[config.mk]
export PLATFORM = asap7
export DESIGN_NAME = sram_request_arbiter
export DESIGN_NICKNAME = d
export VERILOG_FILES = /design/src/rtl/sram_request_arbiter.sv
export SDC_FILE = /design/constraint.sdc
export NUM_CORES = 1
export LEC_CHECK = 0
export BUFFER_PORTS_ARGS = -buffer_cell BUFx2_ASAP7_75t_R
export CAP_MARGIN = 20
export CORE_MARGIN = 1
export CORE_UTILIZATION = 35
export CORNER = TC
export CTS_BUF_LIST = BUFx4_ASAP7_75t_R BUFx8_ASAP7_75t_R BUFx16f_ASAP7_75t_R
export DETAILED_ROUTE_END_ITERATION = 6
export GPL_ROUTABILITY_DRIVEN = 0
export MAX_ROUTING_LAYER = M5
export PLACE_DENSITY_LB_ADDON = 0.1
export SETUP_SLACK_MARGIN = 15.0
export SKIP_CTS_REPAIR_TIMING = 1
export SLEW_MARGIN = 20
export SYNTH_ARGS = -nofsm -noshare
export SYNTH_HDL_FRONTEND = slang
export SYNTH_SLANG_ARGS = --single-unit
export TNS_END_PERCENT = 10
[constraint.sdc]
# times in ps, capacitances in fF
create_clock -name clk -period 510 [get_ports clk]
set_input_delay 102 -clock clk [delete_from_list [all_inputs] [get_ports clk]]
set_output_delay 102 -clock clk [all_outputs]
set_load 0.5 [all_outputs]
[src/rtl/sram_request_arbiter.sv]
// Two-port round-robin arbiter that shares one memory-block port between instruction fetch (port 0) and data (port 1).
// Optional watchdog: define SRAM_ARB_TIMEOUT_EN to force completion with err after TIMEOUT_CYCLES stalled cycles.
module sram_request_arbiter #(
    parameter int ADDR_W         = 32,
    parameter int DATA_W         = 32,
    parameter int TIMEOUT_CYCLES = 255
) (
    input  logic              clk,
    input  logic              nRST,
    input  logic              req0,
    input  logic              wen0,
    input  logic [ADDR_W-1:0] addr0,
    input  logic [DATA_W-1:0] wdata0,
    input  logic [3:0]        byte_en0,
    output logic [DATA_W-1:0] rdata0,
    output logic              wait0,
    output logic              err0,
    input  logic              req1,
    input  logic              wen1,
    input  logic [ADDR_W-1:0] addr1,
    input  logic [DATA_W-1:0] wdata1,
    input  logic [3:0]        byte_en1,
    output logic [DATA_W-1:0] rdata1,
    output logic              wait1,
    output logic              err1,
    output logic              mem_en,
    output logic              mem_wen,
    output logic [ADDR_W-1:0] mem_addr,
    output logic [DATA_W-1:0] mem_wdata,
    output logic [3:0]        mem_byte_en,
    input  logic [DATA_W-1:0] mem_rdata,
    input  logic              mem_wait,
    output logic              grant_id,
    output logic              busy
);

    typedef enum logic {S_IDLE, S_BUSY} state_t;

    state_t r_state, w_state_next;
    logic   r_owner, w_owner_next;
    logic   r_last_grant, w_last_grant_next;

    logic              w_owner_req;
    logic              w_other_req;
    logic              w_active;
    logic              w_forced;
    logic              w_complete;
    logic              w_done0;
    logic              w_done1;
    logic [DATA_W-1:0] w_resp_data;

    assign w_owner_req = r_owner ? req1 : req0;
    assign w_other_req = r_owner ? req0 : req1;
    // An owner that withdrew its request mid-access gets no memory cycle.
    assign w_active    = (r_state == S_BUSY) && w_owner_req;

`ifdef SRAM_ARB_TIMEOUT_EN
    localparam int CNT_W = (TIMEOUT_CYCLES < 1) ? 1 : $clog2(TIMEOUT_CYCLES + 1);
    localparam logic [DATA_W-1:0] ERR_DATA = DATA_W'(32'hBAD1BAD1);

    logic [CNT_W-1:0] r_tcnt, w_tcnt_next;

    assign w_forced    = w_active && mem_wait && (r_tcnt == CNT_W'(TIMEOUT_CYCLES));
    assign w_resp_data = w_forced ? ERR_DATA : mem_rdata;

    // Any cycle that is not a plain stall (completion, handoff, idle) restarts the count.
    always_comb begin
        w_tcnt_next = '0;
        if (w_active && mem_wait && !w_forced)
            w_tcnt_next = r_tcnt + 1'b1;
    end

    always_ff @(posedge clk or negedge nRST) begin
        if (!nRST)
            r_tcnt <= '0;
        else
            r_tcnt <= w_tcnt_next;
    end
`else
    assign w_forced    = 1'b0;
    assign w_resp_data = mem_rdata;
`endif

    assign w_complete = w_active && (!mem_wait || w_forced);
    assign w_done0    = w_complete && !r_owner;
    assign w_done1    = w_complete && r_owner;

    always_comb begin
        w_state_next      = r_state;
        w_owner_next      = r_owner;
        w_last_grant_next = r_last_grant;
        case (r_state)
            S_IDLE: begin
                if (req0 || req1) begin
                    w_state_next      = S_BUSY;
                    w_owner_next      = (req0 && req1) ? ~r_last_grant : req1;
                    w_last_grant_next = (req0 && req1) ? ~r_last_grant : req1;
                end
            end
            S_BUSY: begin
                if (!w_owner_req) begin
                    w_state_next = S_IDLE;
                end else if (w_complete) begin
                    if (w_other_req) begin
                        w_owner_next      = ~r_owner;
                        w_last_grant_next = ~r_owner;
                    end else begin
                        w_state_next = S_IDLE;
                    end
                end
            end
            default: w_state_next = S_IDLE;
        endcase
    end

    always_ff @(posedge clk or negedge nRST) begin
        if (!nRST) begin
            r_state      <= S_IDLE;
            r_owner      <= 1'b0;
            r_last_grant <= 1'b1;
        end else begin
            r_state      <= w_state_next;
            r_owner      <= w_owner_next;
            r_last_grant <= w_last_grant_next;
        end
    end

    assign mem_en      = w_active;
    assign mem_wen     = w_active && (r_owner ? wen1 : wen0);
    assign mem_addr    = w_active ? (r_owner ? addr1 : addr0) : '0;
    assign mem_wdata   = w_active ? (r_owner ? wdata1 : wdata0) : '0;
    assign mem_byte_en = w_active ? (r_owner ? byte_en1 : byte_en0) : 4'b0000;

    assign wait0  = req0 && !w_done0;
    assign wait1  = req1 && !w_done1;
    assign rdata0 = w_done0 ? w_resp_data : '0;
    assign rdata1 = w_done1 ? w_resp_data : '0;
    assign err0   = w_forced && !r_owner;
    assign err1   = w_forced && r_owner;

    assign grant_id = r_owner;
    assign busy     = (r_state == S_BUSY);

endmodule

== Word-level counts from Yosys, hierarchy flattened ==
Index checks and enable logic that the tools add are counted.

* Register bits after elaboration: 3
* Word-level logic and storage cells: 46

* Eq/ne operators: 4
* Muxes and demuxes: 22
* Bitwise logic cells: 3
* Reduce and logical (&&, ||, !) cells: 14

{| class="wikitable"
|+ Operators with widths
! kind !! count
|-
| 32-bit two-way mux || 6
|-
| 1-bit two-way mux || 12
|-
| 1-bit logical AND || 8
|-
| 4-bit two-way mux || 2
|-
| 2-bit by 1-bit inequality test with 1-bit output (second input constant) || 3
|-
| 1-bit zero test || 4
|-
| 1-bit case mux with 2 select lines || 2
|-
| 4-bit AND reduction || 1
|-
| 1-bit inverter || 3
|-
| 2-bit inequality test (second input constant) || 1
|-
| 1-bit logical OR || 1
|}

== Depth between registers and ports, before layout ==
Gate-level depths: netlist of run 1.

* Word-level depth: 6
* Depth in mapped cells: 5
* Mapped depth without buffers: 4

== Worst setup path before layout of run 1 ==
OpenSTA, ideal clock, no wires.

* Kind: input port to output port
* Start: input req0
* End: output mem_addr[18]
* Arrival time: 210.0 ps
* Setup slack: 198.0 ps
* Cell stages on the path: 5
* Cell sequence: AND2x4 > BUFx6f > BUFx3 > AO32x1 > AND2x2

* Cells in the longest elaborated chain, start to end: 3

{| class="wikitable"
|+ RTL lines
! element !! RTL line !! RTL
|-
| start, declared || 10 || <nowiki>input logic req0,</nowiki>
|-
| 1-bit two-way mux || 52 || <nowiki>assign w_owner_req = r_owner ? req1 : req0;</nowiki>
|-
| 1-bit logical AND || 55 || <nowiki>assign w_active = (r_state == S_BUSY) && w_owner_req;</nowiki>
|-
| 32-bit two-way mux || 130 || <nowiki>assign mem_addr = w_active ? (r_owner ? addr1 : addr0) : '0;</nowiki>
|-
| end, declared || 28 || <nowiki>output logic [ADDR_W-1:0] mem_addr,</nowiki>
|}

No other way between the ends.

== Worst setup path after layout of run 1 ==
* Start: register r_owner (netlist: grant_id)
* End: output mem_addr[0]

* Cells in the longest elaborated chain, start to end: 3

{| class="wikitable"
|+ RTL lines
! element !! RTL line !! RTL
|-
| start, declared || 40 || <nowiki>logic r_owner, w_owner_next;</nowiki>
|-
| start signal, assigned || 123 || <nowiki>r_owner <= w_owner_next;</nowiki>
|-
| 1-bit two-way mux || 52 ||
|-
| 1-bit logical AND || 55 ||
|-
| 32-bit two-way mux (*) || 130 ||
|}

Mark *: on every way between the ends. The rest lies on a longest branch, timed or not.

==> results of run 1 <==
flip-flops by register name (all words and copies together) (netlist names):
| name | flops |
|---|---|
| r_last_grant | 1 |
| busy | 1 |
| grant_id | 1 |
through the flow:
stage               cell area (um2)  worst slack, ps
CTS                            48.9             73.5
global route                   48.9             59.1
floorplan                      27.0              198
global placement               48.5              115
finish                         48.9             67.1
detailed placement             48.5              113
synthesized netlist by cell type (all sizes together):
library cell,instances
AND3,66
AO32,69
AO21,5
OR3,1
AND2,72
DFFASRHQN,3
AO221,1
TIEHI,1
BUF,46
AND4,1
MAJ,1
INV,5
TIELO,1
NAND2,1
OA21,1
AOI21,2
NOR2,3
kinds of logic after synthesis:
family,after synthesis,share of synthesized area [%]
buffers and inverters,51,14.2
other,2,0.326
AO/OA/AOI/OAI,78,33.5
flip-flops,3,4.24
adder cells (fa/ha/maj),1,0.489
AND/OR/NAND/NOR,144,47.2
layer usage:
layer / global-route usage, % / vias up
M7: - / -
M6: - / 0
M5: 9.17 / 0
M4: 7.78 / 163
M3: 20.4 / 463
M2: 27.1 / 1992
M1: - / 1620
worst max-delay path, cell delays in order (launching register included):
cell,delay [ps]
DFFASRHQNx1,75
INVx2,55
BUFx3,69
AO32x1,43
AND2x2,21
BUFx2,17
cell type report:
cell class	instances	area, um2	area share (%)
tap	64	1.87	3.82
tie	5	0.219	0.447
inverter	5	0.248	0.507
multi-input combinational	223	21.8	44.6
timing repair buffer	316	23.2	47.5
sequential	3	1.14	2.33
clock buffer	4	0.408	0.835
worst paths after layout:
path | start | to | slack (ps) | cells past startpoint
max | grant_id | mem_addr[0] | 67 | 5
min | nRST | grant_id | 49 | 1
max reg2reg | grant_id | grant_id | 248 | 4
min reg2reg | r_last_grant | r_last_grant | 100 | 2
max in group asynchronous | nRST | r_last_grant | 441 | 1
min in group clk | mem_wait | busy | 87 | 2
power by group:
group / switching [W] / internal (W) / leakage [nW]
clock: 0.00000376 / 0.0000138 / 0.477
combinational: 0.000106 / 0.000125 / 47.2
sequential: 0.00000510 / 0.0000111 / 0.556
layout by cell type, fill, tap and decap left out, types with 2 or more instances in the layout:
cell type    synthesis  routed
TIEHIx1              1       3
DFFASRHQNx1          3       3
AND3x1              66      66
INVx2                0       2
BUFx4                0       4
AO21x1               5       5
AO32x1              69      69
NOR2x1               3       3
AOI21x1              2       2
BUFx6f               1       2
BUFx3               12       2
TIELOx1              1       2
INVx1                5       3
BUFx2               33     312
AND2x2              71      71
==> results.txt, run 1 <==
The run finished with clean final reports. The run gives 3961 as the number of global-route vias before repair. The total count of hold-check failures in the final report is 0, and the I/O pin total is 315.

The detail route stage leaves a number of antenna-violating nets equal to 0. The routed design uses 489 um of M3 wire. The global route total overflow was 0; the final cell count without fillers was 620.

The clock edge transition at the registers on the reported setup and hold paths works out to 10 ps. The area of the core came out at 75.1 um2. The logs give 408 ps for the worst path required time and 20 for the number of library cell types mapped by synthesis. The highest metal layer carrying signal wires in the routed design is M5. The library cell occupying the most area in the post-synthesis netlist is AO32x1. Setup repair after global routing left no endpoint under its margin. For the length of routed M4 wiring, the log shows 262 um. Entering global routing, the biggest net connects 104 pins.

The detailed router put a total of 388 um of wire on M2. The number of storage elements in the synthesis netlist was 3. The number of standard cells after synthesis was 279. From synthesis to final layout, the design area changed by 82.2%. Overall power consumption after layout is estimated at 0.000265 W. The cell chosen for the clock root was BUFx4. For this run, design rule violations remaining after detail routing come to 0.

The ratio of final minimum period to clock period came out at 86.9%. Of all nets on the critical path, the largest fanout is 48. The logs give 466 for the number of filler cells placed in the layout and 3 for the number of buffers added by the clock tree synthesis step. Setup violations remaining at the end of the flow were counted as 0. In this run the core area contains 32 standard-cell rows. Number of violations of the max-capacitance limit: 0.

The tools report the nature of the critical path startpoint as a register. In this run the worst hold path is classified as in2async. For the number of antenna cells inserted, the log shows 0. The kind of end point of the critical path is an output port.

For the number of iterations in the first detailed-routing pass, the log shows 4. The tools report the utilization of the core after routing as 65.1%. Ranked by total cell area, the synthesized netlist is headed by AO32x1, AND2x2, AND3x1, BUFx2, DFFASRHQNx1. The clock latency of the later-clocked register in the worst-skew pair was 44 ps. The buffer levels on the longest clock path is 2, and the layout cell share with drive strength beyond 1 is 71.4%. The number of sinks handled by clock tree synthesis is 3. The total half-perimeter wirelength after legalization and detailed placement is 1060 um, and the transition time at the pin with the least slew margin is 166 ps.

The number of nets in the layout was 732. Summed over its instances, the top area cell type makes up 30.0% of the synthesized netlist area. The die height was 10.8 um; the maximum clock rate was 2.26 GHz. The routed layout has 4238 vias. In this run the horizontal extent of the chip is 10.8 um. The run gives 0 as the number of slew-limit violations in the final report.

The first-pass GRT wire length was 1910 um; the post-synthesis area per instance was 0.0962 um2. TritonCTS built the clock tree. The routed wirelength normalized by instance count is 2.12 um.

Input and output buffers added on the ports amount to 312. The logs give 1 for the count of warnings emitted by yosys and 341 ps for the arrival time at the worst endpoint. The logs give 0 ps for the final total negative setup slack and 35.7% for the initial core utilization. The clock skew after layout is 0.965 ps.

The first routing iteration left 238 violations. The die covers 116 um2. The number of vias per cell was 6.84; the post-placement cell count was 616.

After synthesis the cells add up to 26.8 um2. Summing the sequential cell areas from Yosys gives 4.24% of the chip area. The minimum clock period after layout works out to 443 ps. Wires add up to 1320 um. The worst-case IR drop observed on VDD is 0.00187 V. Kind of critical path: reg2out. In this run the tightest slew margin relative to its limit is 48.3%. In this run the power density over the cells is 5420 mW/mm2. The H-tree depth reported by CTS came out at 1. Global routing used 16.7% of the available tracks across all layers. The run gives 48.2 nW as the leakage power total. On the final layout, the worst hold slack is 48.6 ps.
(Power assumes the default switching activity.)
==> run 2: changes to the inputs <==
==> constraint.sdc (replaced) <==
# times in ps, capacitances in fF
create_clock -name clk -period 510 [get_ports clk]
set_input_delay 25.5 -clock clk [delete_from_list [all_inputs] [get_ports clk]]
set_output_delay 25.5 -clock clk [all_outputs]
set_load 0.5 [all_outputs]
==> run 2 against run 1 <==
Combinational power is essentially flat. Sequential share of layout area is the same. Register-to-register slack lost 29 ps. Non-clock buffer count grew 1. Count of clock-buffer cells in the layout is the same. Sequential power is essentially flat. Clock skew shrank 0.30 ps. Critical endpoint is now mem_wdata[31]. Highest routed layer unchanged.
==> results.txt, run 2 (synthesis gave the netlist of run 1 again) <==
The flow ran to the end, and the final reports show no timing, DRC or antenna violations. The logs give 0.663 ps (-0.302 ps) for the clock skew after layout and 24.6% (-24 points) for the relative max-transition margin. The number of global-route vias before repair is 3908 (-1.3%).

The worst-path cell with the longest stage delay was DFFASRHQNx1. The total count of hold-check failures in the final report was 0 (unchanged); the critical path's largest stage delay was 76 ps (about the same). The violation count after the first detailed-routing iteration is 224 (-5.9%), and the count of final setup violators is 0 (unchanged). The logs give 3 (unchanged) for the number of buffers added by the clock tree synthesis step and 0 (unchanged) for the remaining number of nets flagged by the antenna check after routing. The worst path required time was 485 ps (+77 ps). The critical path is of the reg2out type. TritonCTS built the clock tree.

The number of violations of the max-capacitance limit is 0 (unchanged). The run gives 75.1 um2 (unchanged) as the area of the core. The worst setup path is captured at an output port.

The library cells used most frequently in the layout, excluding fill and tap cells, are BUFx2, AND2x2, AO32x1. The number of antenna cells inserted came out at 0 (unchanged). The cell sitting at the root of the clock tree is a BUFx4. The final worst-path setup slack is 151 ps (+84.0 ps). The minimum clock period after layout is 359 ps (-84.0 ps), and the maximum clock rate is 2.79 GHz (+23%).

The total routing usage reported by global routing was 16.6% (-0.18 points). The library cell used most frequently in the layout, excluding fill and tap cells, is BUFx2. Class of the tightest hold or removal check: in2async. The I/O pin total is 315 (unchanged), and the area growth from synthesis to final layout is 82.2% (unchanged). The area occupied by registers was 1.14 um2 (unchanged). Ratio of final minimum period to clock period: 70.4% (-16 points). The via count of the routed design came out at 4266 (+0.66%).

For the first-pass GRT wire length, the log shows 1890 um (-1.3%). The wire length on M2 is 398 um (+2.6%). The buffer levels on the longest clock path is 2 (unchanged), and the H-tree depth reported by CTS is 1 (unchanged). Walking the worst path, the cells encountered are AND2x4, AO32x1, AND2x2, BUFx2.

The run gives 0 (unchanged) as the global route total overflow. The number of filler cells placed in the layout was 504 (+8.2%); the number of vias per cell was 6.87 (+0.50%). The routed wire length on M3 was 500 um (+2.2%). Number of iterations in the first detailed-routing pass: 4 (unchanged).

The die span in x works out to 10.8 um (unchanged). The length of routed M4 wiring is 259 um (-1.1%). The total area of multi-input combinational cells is 21.8 um2 (unchanged), and the wire length after detailed routing is 1340 um (+1.5%).

The number of sinks handled by clock tree synthesis was 3 (unchanged). The clock latency of the later-clocked register in the worst-skew pair was 44 ps (about the same). The routed wirelength normalized by instance count is 2.15 um (+1.4%), and the critical-path maximum fanout is 103 (+110%). The power per cell area is 5440 mW/mm2 (+0.30%). Nature of the critical path startpoint: a register. The run gives 0 (unchanged) as the number of slew-limit violations in the final report.

The leakage power total is 48.1 nW (-0.12%). The maximum number of pins on one net before global-route repair came out at 104 (unchanged). The die height works out to 10.8 um (unchanged). Number of nets in the layout: 733 (+0.14%). The total half-perimeter wirelength after legalization and detailed placement was 1060 um (+0.68%); the pre-CTS worst setup slack was 203 ps (+90.3 ps). The arrival time at the worst endpoint was 333 ps (-7 ps). For the final total negative setup slack, the log shows 0 ps (unchanged).

The layout cell share with drive strength beyond 1 was 71.5% (about the same); the area of the die was 116 um2 (unchanged). The transition time at the pin with the least slew margin is 241 ps (+75.7 ps). The standard-cell row count was 32 (unchanged); the maximum VDD drop was 0.00247 V (+32%). For the initial core utilization, the log shows 35.7% (unchanged).

Clock edge transition at the registers on the reported setup and hold paths: 10 ps (about the same). Setup repair after global routing left no endpoint under its margin. The count of buffers from port buffering was 312 (unchanged); the detailed-route DRC error count was 0 (unchanged).
[run 2: cell types whose count changed in the layout (fill, tap and decap cells not counted), sizes merged]
cell	previous run	this run
BUF	320	321
[run 2: critical path: cells and delay by family, from the launching register on]
family / cells / cell delay (ps)
AO/OA/AOI/OAI: 1 / 67
flip-flops: 1 / 76
buffers and inverters: 1 / 20
AND/OR/NAND/NOR: 2 / 85
[run 2: final cells by class]
| type | count | share of cell area (%) |
|---|---|---|
| tie | 5 | 0.447 |
| clock buffer | 4 | 0.835 |
| tap | 64 | 3.82 |
| multi-input combinational | 223 | 44.6 |
| inverter | 5 | 0.507 |
| timing repair buffer | 317 | 47.5 |
| sequential | 3 | 2.33 |
[run 2: power by group]
group | total, W | switching, W | internal, W
Sequential | 0.0000161 | 0.00000504 | 0.0000111
Combinational | 0.000232 | 0.000106 | 0.000126
Clock | 0.0000173 | 0.00000347 | 0.0000138
Total | 0.000266 | 0.000115 | 0.000151
[run 2: stage by stage]
step	cell area (um2)	utilization, %	std cells	power, W	hold WS (ps)
after floorplan	27.0	-	282	0.000182	-1.17
after global placement	48.3	64.3	615	0.000245	20.2
after detailed placement	48.3	64.3	615	0.000247	20.3
after CTS	48.7	64.9	619	0.000265	-27.2
after global routing	48.9	65.1	621	0.000278	4.85
final	48.9	65.1	621	0.000266	4.64
[run 2: path summary, 6_finish.rpt]
path	from	to	slack, ps	depth (start not counted)
worst max-delay path	grant_id	mem_wdata[31]	151	4
worst min-delay path	nRST	busy	5	3
worst max register to register	grant_id	grant_id	219	4
worst min register to register	r_last_grant	r_last_grant	99	2
max in group asynchronous	nRST	r_last_grant	483	3
min in group clk	mem_wait	busy	10	2
[run 2: routing by layer]
layer	track usage, %	up-vias	share of wire, %
M7	-	-	0
M6	-	0	0
M5	8.65	0	13
M4	7.78	167	19
M3	20.8	491	37
M2	26.3	1986	30
M1	-	1622	-
